[src/rtl/intersection_controller.sv]
// intersection_controller
// Phase sequencer for a two-way intersection. A single FSM owns both lamp
// buses, so NS and EW can never be given conflicting right-of-way.
// Handles all-red clearance, emergency pre-emption and resume.
// Lamp encoding {left,green,yellow,red}.
// Optional feature: define EW_SENSE_EN to skip the EW phases when no EW
// vehicle has been seen since the last EW service.
module intersection_controller #(
  parameter int unsigned T_LEFT   = 5,
  parameter int unsigned T_GREEN  = 10,
  parameter int unsigned T_YELLOW = 3,
  parameter int unsigned T_ALLRED = 2,
  parameter int unsigned CW       = 5
) (
  input  logic       clk,
  input  logic       rst,
  input  logic       emergency,
  input  logic       ew_car,
  output logic [3:0] ns_out,
  output logic [3:0] ew_out,
  output logic [3:0] phase,
  output logic       emg_active
);

  localparam logic [3:0] LAMP_LEFT   = 4'b1001;
  localparam logic [3:0] LAMP_GREEN  = 4'b0100;
  localparam logic [3:0] LAMP_YELLOW = 4'b0010;
  localparam logic [3:0] LAMP_RED    = 4'b0001;

  // Terminal counts: a state with duration T leaves when cnt reaches T-1.
  localparam logic [CW-1:0] LEFT_LAST   = CW'(T_LEFT - 1);
  localparam logic [CW-1:0] GREEN_LAST  = CW'(T_GREEN - 1);
  localparam logic [CW-1:0] YELLOW_LAST = CW'(T_YELLOW - 1);
  localparam logic [CW-1:0] ALLRED_LAST = CW'(T_ALLRED - 1);
  localparam logic [CW-1:0] CNT_ZERO    = CW'(0);
  localparam logic [CW-1:0] CNT_ONE     = CW'(1);

  typedef enum logic [3:0] {
    S_NS_LEFT  = 4'd0,
    S_NS_GRN   = 4'd1,
    S_NS_YEL   = 4'd2,
    S_AR1      = 4'd3,
    S_EW_LEFT  = 4'd4,
    S_EW_GRN   = 4'd5,
    S_EW_YEL   = 4'd6,
    S_AR2      = 4'd7,
    S_EMG_YEL  = 4'd8,
    S_EMG_HOLD = 4'd9,
    S_EMG_CLR  = 4'd10
  } state_t;

  state_t        state_q, state_d;
  logic [CW-1:0] cnt_q, cnt_d;
  // resume_ew: after the emergency, restart at EW_LEFT (1) or NS_LEFT (0).
  // In EMG_YEL it also tells which direction was interrupted (1 = NS).
  logic          resume_ew_q, resume_ew_d;
  // emg_pend: emergency seen during a yellow that must still complete.
  logic          emg_pend_q, emg_pend_d;
  logic          ew_req_q, ew_req_d;
  logic          done_s;
  logic          yel_pend_s;

  logic [3:0]    ns_out_q, ns_out_d;
  logic [3:0]    ew_out_q, ew_out_d;
  logic [3:0]    phase_q, phase_d;
  logic          emg_active_q, emg_active_d;

  // True when the current timed state has used up its duration.
  function automatic logic timer_done(input state_t s, input logic [CW-1:0] c);
    logic d;
    case (s)
      S_NS_LEFT, S_EW_LEFT:           d = (c == LEFT_LAST);
      S_NS_GRN, S_EW_GRN:             d = (c == GREEN_LAST);
      S_NS_YEL, S_EW_YEL, S_EMG_YEL:  d = (c == YELLOW_LAST);
      S_AR1, S_AR2, S_EMG_CLR:        d = (c == ALLRED_LAST);
      default:                        d = 1'b0;
    endcase
    return d;
  endfunction

  // NS lamp decode for a given state.
  function automatic logic [3:0] ns_lamp(input state_t s, input logic ns_interrupted);
    logic [3:0] l;
    case (s)
      S_NS_LEFT: l = LAMP_LEFT;
      S_NS_GRN:  l = LAMP_GREEN;
      S_NS_YEL:  l = LAMP_YELLOW;
      S_EMG_YEL: l = ns_interrupted ? LAMP_YELLOW : LAMP_RED;
      default:   l = LAMP_RED;
    endcase
    return l;
  endfunction

  // EW lamp decode for a given state.
  function automatic logic [3:0] ew_lamp(input state_t s, input logic ns_interrupted);
    logic [3:0] l;
    case (s)
      S_EW_LEFT: l = LAMP_LEFT;
      S_EW_GRN:  l = LAMP_GREEN;
      S_EW_YEL:  l = LAMP_YELLOW;
      S_EMG_YEL: l = ns_interrupted ? LAMP_RED : LAMP_YELLOW;
      default:   l = LAMP_RED;
    endcase
    return l;
  endfunction

  // Next-state, phase counter and emergency bookkeeping.
  always_comb begin
    state_d     = state_q;
    resume_ew_d = resume_ew_q;
    emg_pend_d  = 1'b0;
    done_s      = timer_done(state_q, cnt_q);
    yel_pend_s  = emg_pend_q | emergency;

    case (state_q)
      S_NS_LEFT, S_NS_GRN: begin
        if (emergency) begin
          state_d     = S_EMG_YEL;
          resume_ew_d = 1'b1;
        end else if (done_s) begin
          state_d = (state_q == S_NS_LEFT) ? S_NS_GRN : S_NS_YEL;
        end else begin
          state_d = state_q;
        end
      end
      S_EW_LEFT, S_EW_GRN: begin
        if (emergency) begin
          state_d     = S_EMG_YEL;
          resume_ew_d = 1'b0;
        end else if (done_s) begin
          state_d = (state_q == S_EW_LEFT) ? S_EW_GRN : S_EW_YEL;
        end else begin
          state_d = state_q;
        end
      end
      S_NS_YEL, S_EW_YEL: begin
        // Yellow is never cut short; a request is remembered until it ends.
        if (emergency) begin
          resume_ew_d = (state_q == S_NS_YEL);
        end else begin
          resume_ew_d = resume_ew_q;
        end
        if (done_s) begin
          if (yel_pend_s) begin
            state_d = S_EMG_HOLD;
          end else begin
            state_d = (state_q == S_NS_YEL) ? S_AR1 : S_AR2;
          end
          emg_pend_d = 1'b0;
        end else begin
          state_d    = state_q;
          emg_pend_d = yel_pend_s;
        end
      end
      S_AR1: begin
        if (emergency) begin
          state_d     = S_EMG_HOLD;
          resume_ew_d = 1'b1;
        end else if (done_s) begin
`ifdef EW_SENSE_EN
          state_d = ew_req_q ? S_EW_LEFT : S_NS_LEFT;
`else
          state_d = S_EW_LEFT;
`endif
        end else begin
          state_d = state_q;
        end
      end
      S_AR2: begin
        if (emergency) begin
          state_d     = S_EMG_HOLD;
          resume_ew_d = 1'b0;
        end else if (done_s) begin
          state_d = S_NS_LEFT;
        end else begin
          state_d = state_q;
        end
      end
      S_EMG_YEL: begin
        // Runs its full length even if the request is withdrawn.
        if (done_s) begin
          state_d = S_EMG_HOLD;
        end else begin
          state_d = state_q;
        end
      end
      S_EMG_HOLD: begin
        if (emergency) begin
          state_d = S_EMG_HOLD;
        end else begin
          state_d = S_EMG_CLR;
        end
      end
      S_EMG_CLR: begin
        if (emergency) begin
          state_d = S_EMG_HOLD;
        end else if (done_s) begin
          state_d = resume_ew_q ? S_EW_LEFT : S_NS_LEFT;
        end else begin
          state_d = state_q;
        end
      end
      default: begin
        // Unreachable code: fall back to the safe all-red start point.
        state_d     = S_AR2;
        resume_ew_d = 1'b0;
      end
    endcase

    // Every state change restarts the counter; EMG_HOLD is untimed.
    if ((state_d != state_q) || (state_q == S_EMG_HOLD)) begin
      cnt_d = CNT_ZERO;
    end else begin
      cnt_d = cnt_q + CNT_ONE;
    end
  end

`ifdef EW_SENSE_EN
  // EW demand flag: sticky on any vehicle, consumed when EW_LEFT is entered.
  always_comb begin
    ew_req_d = ew_req_q;
    if ((state_d == S_EW_LEFT) && (state_q != S_EW_LEFT)) begin
      ew_req_d = 1'b0;
    end else if (ew_car) begin
      ew_req_d = 1'b1;
    end else begin
      ew_req_d = ew_req_q;
    end
  end
`else
  logic unused_s;
  assign unused_s = ew_car | ew_req_q;

  // Without demand sensing the request flag is tied inactive.
  always_comb begin
    ew_req_d = 1'b0;
  end
`endif

  // Output decode from the next state so the registered outputs track state_q.
  always_comb begin
    ns_out_d     = ns_lamp(state_d, resume_ew_d);
    ew_out_d     = ew_lamp(state_d, resume_ew_d);
    phase_d      = state_d;
    emg_active_d = (state_d == S_EMG_YEL) || (state_d == S_EMG_HOLD) ||
                   (state_d == S_EMG_CLR);
  end

  // FSM state, phase counter and emergency/demand flags.
  always_ff @(posedge clk or posedge rst) begin
    if (rst) begin
      state_q     <= S_AR2;
      cnt_q       <= CNT_ZERO;
      resume_ew_q <= 1'b0;
      emg_pend_q  <= 1'b0;
      ew_req_q    <= 1'b0;
    end else begin
      state_q     <= state_d;
      cnt_q       <= cnt_d;
      resume_ew_q <= resume_ew_d;
      emg_pend_q  <= emg_pend_d;
      ew_req_q    <= ew_req_d;
    end
  end

  // Registered lamp and status outputs; reset forces both directions red.
  always_ff @(posedge clk or posedge rst) begin
    if (rst) begin
      ns_out_q     <= LAMP_RED;
      ew_out_q     <= LAMP_RED;
      phase_q      <= 4'd7;
      emg_active_q <= 1'b0;
    end else begin
      ns_out_q     <= ns_out_d;
      ew_out_q     <= ew_out_d;
      phase_q      <= phase_d;
      emg_active_q <= emg_active_d;
    end
  end

  assign ns_out     = ns_out_q;
  assign ew_out     = ew_out_q;
  assign phase      = phase_q;
  assign emg_active = emg_active_q;

endmodule
[config.mk]
export PLATFORM = asap7
export DESIGN_NAME = intersection_controller
export DESIGN_NICKNAME = d
export VERILOG_FILES = /design/src/rtl/intersection_controller.sv
export SDC_FILE = /design/constraint.sdc
export NUM_CORES = 1
export LEC_CHECK = 0
export BUFFER_PORTS_ARGS = -buffer_cell BUFx2_ASAP7_75t_R
export CORE_MARGIN = 0.75
export CORE_UTILIZATION = 50
export CORNER = TC
export DETAILED_ROUTE_END_ITERATION = 10
export HOLD_SLACK_MARGIN = 8.0
export PLACE_DENSITY = 0.79
export SLEW_MARGIN = 20
export SYNTH_ARGS = -nofsm -noshare
export SYNTH_HDL_FRONTEND = slang
export SYNTH_SLANG_ARGS = --single-unit
[constraint.sdc]
# times in ps, capacitances in fF
create_clock -name clk -period 380 [get_ports clk]
set_input_delay 76 -clock clk [delete_from_list [all_inputs] [get_ports clk]]
set_output_delay 76 -clock clk [all_outputs]
set_load 0.5 [all_outputs]
==> metrics.txt, run 1 <==
#FFs+latches synth=19; Worst setup EP type=flip-flop; die area=72.37 um^2; yosys warns=1; first-pass GRT wire length=803 um; WL/cell=between 1.5 and 2 um; P_int=0.3665 mW; leading cell type in the layout, fill and taps excluded=BUFx3; worst vdd ir=4.520 mV; max_slew headroom=a little under half; PortBufs=15; post-route cell area=29.31 um^2; hold crit path type=in -> async; fin crit period=368.2 ps; die span in y=8.507 um; Area growth syn-to-layout=19.36%; part of the power in the clock network=5.7%; Yosys top cell area share=about 30%; number of library cell types mapped by synthesis=36; largest area contributor in the netlist=DFFASRHQNx1; ys flop type=DFFASRHQNx1; Worst Path Arrival=400 ps; Non-Filler Instances=287; synthesized cell area=24.55 um^2; drt pass-1 iters=4; Final Max Slew Viols=0; cts bufs inserted=3; dominant cells by area after synthesis=DFFASRHQNx1, AND2x2, AO21x1; GRT overflow=0; Core Box Area=roughly 47 um^2; RSZ-0062 raised after global routing=false; IO Count=17; placed cell areas=around 28 um^2; TritonCTS clock tree=done; commonest non-fill, non-tap cells in the layout=BUFx3, INVx1, AND2x2, DFFASRHQNx1, TIEHIx1; Die W=8.507 um; Fin. Hold Viols=0; clock transition at the registers of the reported paths=36 ps; CP startpoint kind=flip-flop; Sw Pwr=0.2957 mW; Antenna Cells=0; DR vias=~1,900; Worst Path Required=411 ps; Total Power=between 0.6 and 0.7 mW; period utilization=96.91%; total power per unit cell area=22,590 nW/um^2; clock sink count=19; hold_buf cts=0; Max Cap Violations=0; Worst Max-Slew Pin Slew=174.5 ps; hpwl dp=361 um; maximum clock insertion buffer count=2; Nets=242; Gate power share=between 80 and 90%; largest net degree at the start of global routing=20; row count=25; Leakage=21.36 nW; CTS root buffer=BUFx2; Starting Density=52.22%; gate count of the mapped netlist=189; initial drt markers=50; register area share after synthesis=29.33%; Crit Path Class=reg -> reg; Post-Syn Area per Cell=around 0.13 um^2; H-tree Lvls=1; CP Max Fanout=10; skew final=5.322 ps; vias in the first global route=1,706; DRT Wirelength=475 um; worst-skew pair later-pin latency=48 ps; Sw Ratio=44.65%; Setup TNS Final=0 ps; # placed instances=276; status=complete, no violations; Final ANT Viol Nets=0; sequential share of power=13.7%; # setup viols final=0; GRT Total Usage=9.094%; DRC viols=0; ys async rst share=100.0%; fmax=2716 MHz; share of cells above drive strength 1=43.04%; RePlAce Congestion=0.5046; vias per cell=6.596
-- kinds of logic after synthesis --
| group | after synthesis | share of synthesized area (%) |
|---|---|---|
| buffers and inverters | 40 | 11.76 |
| xor gates and xnor gates | 3 | 1.960 |
| other | 1 | 0.1781 |
| AOI/OAI and AO/OA | 60 | 32.24 |
| DFF | 19 | 29.33 |
| and+or+nand+nor | 66 | 24.52 |
-- final timing paths --
check | start | end | slack [ps] | cells past startpoint
setup reg to reg | phase[1] | ns_out[1] | 12 | 8
hold reg to reg | resume_ew_q | resume_ew_q | 85 | 2
min in group clk | resume_ew_q | resume_ew_q | 85 | 2
hold / removal | rst | ns_out[3] | 65 | 2
max in group asynchronous | rst | ew_out[0] | 239 | 2
setup / recovery | phase[1] | ns_out[1] | 12 | 8
-- power by group through the flow --
stage | logic [mW] | registers [mW] | clock network [mW]
floorplan | 0.444 | 0.0885 | 0
global placement | 0.504 | 0.0921 | 0
detailed placement | 0.509 | 0.0927 | 0
CTS | 0.510 | 0.0910 | 0.0382
global route | 0.560 | 0.0922 | 0.0408
finish | 0.533 | 0.0910 | 0.0379
-- timing repair --
item / in CTS / in global routing
setup endpoints to repair: 0 / 10
setup buffers: 0 / 7
resized for setup: 0 / 6
-- worst max-delay path: stages, from the launching register on --
cell and delay (ps):
DFFASRHQNx1 75, BUFx6f 29, AND4x1 37, AO221x1 24, AND4x2 45, AND2x2 27
AOI221x1 36, AOI21x1 38, AO32x2 40
-- area by class of cell --
class	instances	area (um^2)
Timing Repair Buffer	44	3.864
Multi-Input combinational cell	129	14.51
Tie cell	19	0.8311
Inverter	22	1.021
Tap cell	50	1.458
Sequential cell	19	7.203
Clock buffer	4	0.4228
Fill cell	262	17.71
-- state kept, by name, indices dropped and copies added (netlist names) --
signal,cells
cnt_q,5
ew_out,4
ns_out,4
phase,3
emg_active,1
emg_pend_q,1
resume_ew_q,1
-- cell usage after synthesis (3+ instances only) --
library cell  instances
AO21x1               17
OR4x1                 3
AO32x1                5
OR2x2                 4
OAI21x1               5
NAND2x1              11
AOI21x1               7
AND2x2               20
AND3x1               12
NOR2x1                3
AND4x1                7
AO31x2                4
BUFx2                10
INVx1                20
AOI221x1              3
OR3x1                 4
OA31x2                3
DFFASRHQNx1          19
BUFx6f                4
OA21x2                6
-- through the flow --
| step | worst slack [ps] | hold WS (ps) | utilization [%] |
|---|---|---|---|
| final | 11.76 | 64.98 | 62.33 |
| after global routing | 0.03797 | 67.15 | 62.33 |
| after CTS | 1.685 | 66.17 | 60.84 |
| after detailed placement | 5.410 | 86.65 | 59.94 |
| after global placement | 8.222 | 85.38 | 59.94 |
| after floorplan | 3.125 | 81.87 | - |
-- routing by layer --
metal / share of wire (%) / track usage (%) / wire length (um)
M2: 37 / 21.60 / 175
M3: 50 / 18.08 / 237
M4: 10 / 1.969 / 49
M5: 2.5 / 2.444 / 12
M6: 0 / 0 / 0
M7: 0 / 0 / 0
Note: power is estimated with default switching activity, not from simulation.
==> run 2, diff against run 1 <==
Settings changed: RECOVER_POWER set to 25.
Clock period 380 ps to 327 ps, I/O delays scaled along.
==> run 2 against run 1 <==
- the run now ends with setup timing unresolved
- clock power increased by 18%
- sequential cell count unchanged
- register-to-register slack got worse by 58 ps
- worst setup slack got worse by 58 ps
- maximum frequency decreased by 1.3%
- wire length increased by 17%
- clock skew decreased by 1.4 ps
- first-iteration DRC count decreased by 2.0%
- global-route usage increased by 0.83 points
- via count increased by 11%
- design area increased by 11%
- non-clock buffer count increased by 30
- critical path type unchanged
==> metrics.txt, run 2 (synthesized netlist as in run 1, its figures left out) <==
DRT Wirelength=554 um (+17%); hold crit path type=in -> async; WL/cell=1.748 um (+5.6%); fmax=2680 MHz (-1.3%); Nets=272 (+12%); IO Count=17 (unchanged); row count=25 (unchanged); DR vias=2,096 (+11%); Biggest register=cnt_q; H-tree Lvls=1 (unchanged); Leakage=27.00 nW (+26%); die span in y=8.507 um (unchanged); Antenna Cells=0 (unchanged); fin util=69.46% (+7.1 points); skew final=3.908 ps (-1.414 ps); slowest CP cell=DFFASRHQNx1; Filler cells=224 (-15%); footprint of the multi-input gates=14.68 um^2 (+1.2%); CP Max Fanout=5 (-5); CTS root buffer=BUFx2; Area growth syn-to-layout=33.02%; Final Max Slew Viols=0 (unchanged); clock sink count=19 (unchanged); M3 routed WL=294 um (+24%); max reg flops=5 (unchanged); hpwl dp=386.4 um (+7.0%); Worst Max-Slew Pin Slew=116.3 ps (-58.24 ps); RSZ-0062 raised after global routing=true; crit-path cells=INVx3, AND4x2, BUFx6f, OAI21x1, AND4x2, BUFx3, AO32x1, OR3x1, OR4x1, OA31x2; Total Power=0.8989 mW (+36%); vias per cell=6.612 (+0.25%); M4 WL post-DR=54 um (+10%); TritonCTS clock tree=done; Worst setup EP type=flip-flop; fin crit period=373.2 ps (+4.939 ps); Worst Path Arrival=419 ps (+19 ps); CP peak stage delay=83 ps (+8 ps); period utilization=114.1% (+17 points); maximum clock insertion buffer count=2 (unchanged); worst vdd ir=5.625 mV (+24%); first-pass GRT wire length=873 um (+8.7%); die area=72.37 um^2 (unchanged); Setup TNS Final=-488.5 ps (-488.5 ps); total power per unit cell area=27,520 nW/um^2 (+22%); register area=7.203 um^2 (unchanged); Fin. Hold Viols=0 (unchanged); largest net degree at the start of global routing=15 (-25%); cts bufs inserted=3 (unchanged); drt pass-1 iters=2 (-2); share of cells above drive strength 1=50.19% (+7.1 points); Worst Path Required=372 ps (-39 ps); status=finished, violations left; CP startpoint kind=flip-flop; Max Cap Violations=0 (unchanged); failing checks=setup timing; clock transition at the registers of the reported paths=35 ps (about the same); leading cell type in the layout, fill and taps excluded=BUFx3; Core Box Area=47.02 um^2 (unchanged); commonest non-fill, non-tap cells in the layout=BUFx3, INVx1, DFFASRHQNx1, TIEHIx1; Worst Slack Setup Final=-46.18 ps (-57.94 ps); vias in the first global route=1,938 (+14%); placed cell areas=30.06 um^2 (+6.7%); post-route cell area=32.66 um^2 (+11%); GRT Total Usage=9.925% (+0.83 points); initial drt markers=49 (-2.0%); Die W=8.507 um (unchanged); max_slew headroom=63.66% (+18 points); Starting Density=52.22% (unchanged); PortBufs=15 (unchanged); worst-skew pair later-pin latency=48 ps (about the same); CP dominant cell by count=AND4x2; RePlAce Congestion=0.5082 (+0.71%); # setup viols final=15 (+15); Final ANT Viol Nets=0 (unchanged); GRT overflow=0 (unchanged); Crit Path Class=reg -> reg; DRC viols=0 (unchanged); DRT M2 WL=192 um (+9.7%)
## run 2: cell types whose count changed in the layout (fill, tap and decap cells not counted), sizes merged
cell,previous run,this run
BUF,48,78
## run 2: worst max-delay path: cells and delay by family (launching register included)
family | cells | cell delay [ps]
buf+inv | 3 | 59
flops | 1 | 83
simple gates | 4 | 160
compound gates | 3 | 66
## run 2: layout make-up
class | count | share of cell area (%)
clock buffers | 4 | 1.295
inverters | 22 | 3.214
multi-input cells | 129 | 44.96
flip-flops and latches | 19 | 22.05
well taps | 50 | 4.464
tie cells | 19 | 2.545
repair buffers | 74 | 21.47
## run 2: worst paths after layout
path,from,endpoint,slack [ps],depth (start not counted)
min,rst,ew_out[3],37,2
min reg2reg,cnt_q[2],cnt_q[2],86,3
min in group clk,emergency,ew_out[2],85,5
max in group asynchronous,rst,cnt_q[3],214,3
max reg2reg,phase[1],ns_out[0],-46,10
max,phase[1],ns_out[0],-46,10
## run 2: what timing repair did
item | CTS | global route
cloned | 0 | 0
pin swaps | 18 | 12
resized for setup | 12 | 5
endpoints found under the setup margin | 15 | 16
setup buffers | 9 | 6
hold buffers | 0 | 0
## run 2: routing by layer
| metal | global-route usage, % | vias to the layer above | part of all wire [%] |
|---|---|---|---|
| M1 | - | 799 | - |
| M2 | 21.29 | 1132 | 35 |
| M7 | 0 | - | 0 |
| M6 | 0 | 0 | 0 |
| M3 | 21.86 | 151 | 53 |
| M5 | 2.820 | 0 | 2.2 |
| M4 | 1.790 | 14 | 9.7 |
## run 2: report_power, final
part | internal, mW | total [mW] | switching (mW) | leakage [nW]
Combinational | 0.403 | 0.750 | 0.347 | 23.5
Sequential | 0.0912 | 0.104 | 0.0129 | 3.04
Clock | 0.0223 | 0.0449 | 0.0226 | 0.512
## run 2: metrics by stage
stage	setup slack [ps]	hold slack, ps	instances
after CTS	-38.72	36.07	311
final	-46.18	36.83	317
after global routing	-51.76	35.08	317
after floorplan	-44.49	80.79	207
after global placement	-43.61	88.20	298
after detailed placement	-46.64	88.14	298
==> run 3, diff against run 2 <==
Settings changed: CORE_MARGIN 0.75 to not set.
==> run 3 against run 2 <==
- the flow still finishes with violations (setup timing)
- die area is 12% higher
- via count is 2.4% lower
- cell count is 0.95% lower
- register-to-register slack better by 9.6 ps
- sequential cell count stayed put
- non-clock buffer count is 3 lower
- hold slack worse by 0.79 ps
- design area is 0.27% lower
- clock-buffer cell count stayed put
- core utilization is 0.19 points lower
- critical path depth is 2 lower
- worst setup slack better by 9.6 ps
==> metrics.txt, run 3 (synthesized netlist as in run 1, its figures left out) <==
Nets=269 (-1.1%); commonest non-fill, non-tap cells in the layout=BUFx3, INVx1, DFFASRHQNx1, TIEHIx1, BUFx2; Final ANT Viol Nets=0 (unchanged); GRT Total Usage=9.099% (-0.83 points); Filler cells=245 (+9.4%); period utilization=111.2% (-2.9 points); TritonCTS clock tree=done; Area growth syn-to-layout=32.66%; Worst setup EP type=flip-flop; Crit Path Class=reg -> reg; max reg flops=5 (unchanged); M4 WL post-DR=48 um (-11%); DRC viols=0 (unchanged); PortBufs=15 (unchanged); hold crit path type=in -> async; die span in y=9.007 um (+5.9%); RSZ-0062 raised after global routing=true; Core Box Area=47.02 um^2 (unchanged); DR vias=2,045 (-2.4%); DRT M2 WL=191 um (-0.52%); die area=81.13 um^2 (+12%); Starting Density=52.22% (unchanged); fin util=69.27% (-0.19 points); GRT overflow=0 (unchanged); # setup viols final=16 (+1); cts bufs inserted=3 (unchanged); Antenna Cells=0 (unchanged); failing checks=setup timing; Die W=9.007 um (+5.9%); vias in the first global route=2,002 (+3.3%); WL/cell=1.755 um (+0.41%); Setup TNS Final=-423.9 ps (+64.64 ps); Worst Slack Setup Final=-36.61 ps (+9.566 ps); Worst Path Arrival=400 ps (-19 ps); drt pass-1 iters=4 (+2); initial drt markers=13 (-73%); H-tree Lvls=1 (unchanged); Worst Max-Slew Pin Slew=118.1 ps (+1.829 ps); Final Max Slew Viols=0 (unchanged); clock transition at the registers of the reported paths=36 ps (+2 ps); fmax=2750 MHz (+2.6%); CP Max Fanout=5 (unchanged); worst-skew pair later-pin latency=48 ps (about the same); vias per cell=6.513 (-1.5%); M3 routed WL=302 um (+2.7%); status=finished, violations left; dpl ws=-40.86 ps (+5.777 ps); Biggest register=cnt_q; largest net degree at the start of global routing=13 (-2); DRT Wirelength=551 um (-0.54%); CP startpoint kind=flip-flop; post-route cell area=32.57 um^2 (-0.27%); hold_buf cts=0 (unchanged); row count=25 (unchanged); Top Metal Used=M5; Worst Path Required=363 ps (-9 ps); hpwl dp=399.5 um (+3.4%); clock sink count=19 (unchanged); placed cell areas=29.98 um^2 (-0.29%); Max Cap Violations=0 (unchanged); first-pass GRT wire length=925 um (+6.0%); register area=7.203 um^2 (unchanged); CTS root buffer=BUFx2; fin crit period=363.6 ps (-9.566 ps); IO Count=17 (unchanged); RePlAce Congestion=0.4976 (-2.1%); share of cells above drive strength 1=49.62% (-0.57 points); leading cell type in the layout, fill and taps excluded=BUFx3; footprint of the multi-input gates=15.02 um^2 (+2.3%); Fin. Hold Viols=0 (unchanged); skew final=5.326 ps (+1.418 ps); maximum clock insertion buffer count=2 (unchanged); max_slew headroom=63.08% (-0.57 points)
## run 3: cell types whose count changed in the layout (fill, tap and decap cells not counted)
cell    before  now
BUFx3       46   45
OR3x2        0    1
BUFx6f      13   10
AO21x2       2    1
BUFx4f       0    1
AND3x4       0    1
INVx3        1    2
AND2x4       2    6
OR3x1        4    3
AO21x1      15   16
AND3x2       2    1
INVx4        1    0
AND2x2      18   14
## run 3: path summary, 6_finish.rpt
kind | from | endpoint | slack (ps) | depth (start not counted)
worst max-delay path | phase[1] | ew_out[0] | -37 | 8
worst min-delay path | rst | ew_out[3] | 36 | 2
worst max register to register | phase[1] | ew_out[0] | -37 | 8
worst min register to register | cnt_q[3] | cnt_q[3] | 82 | 2
max in group asynchronous | rst | cnt_q[2] | 214 | 3
min in group clk | emergency | emg_pend_q | 80 | 6
## run 3: final cells by class
type | count | area share (%)
Multi-Input combinational cell | 129 | 46.11
Sequential cell | 19 | 22.11
Timing Repair Buffer | 71 | 20.28
Tap cell | 50 | 4.476
Inverter | 22 | 3.178
Tie cell | 19 | 2.551
Clock buffer | 4 | 1.298
## run 3: repair_timing
| item | 4_1_cts | 5_1_grt |
|---|---|---|
| gates resized for setup | 22 | 3 |
| pin swaps | 18 | 4 |
| endpoints found under the setup margin | 15 | 16 |
| setup buffers | 10 | 4 |
## run 3: worst max-delay path: stages (launching register included)
cell         delay (ps)
DFFASRHQNx1          80
BUFx6f               29
AND4x1               33
AO221x1              24
AND4x2               45
AND2x4               24
AOI221x1             37
AOI21x1              40
OA31x2               37
## run 3: layer usage
layer  global-route usage, %  vias to the layer above
M1                         -                      793
M2                     19.03                     1114
M3                     20.67                      117
M4                     2.708                       21
M5                     1.254                        0
M6                         0                        0
M7                         0                        -
## run 3: stage by stage
step	hold WS, ps	instances
after floorplan	80.79	207
after global placement	82.29	297
after detailed placement	84.45	297
after CTS	36.61	311
after global routing	35.57	314
final	36.03	314
Power of run 3 is not shown: default switching activity piles up to over one toggle a cycle in this logic, so the estimate is an artifact.
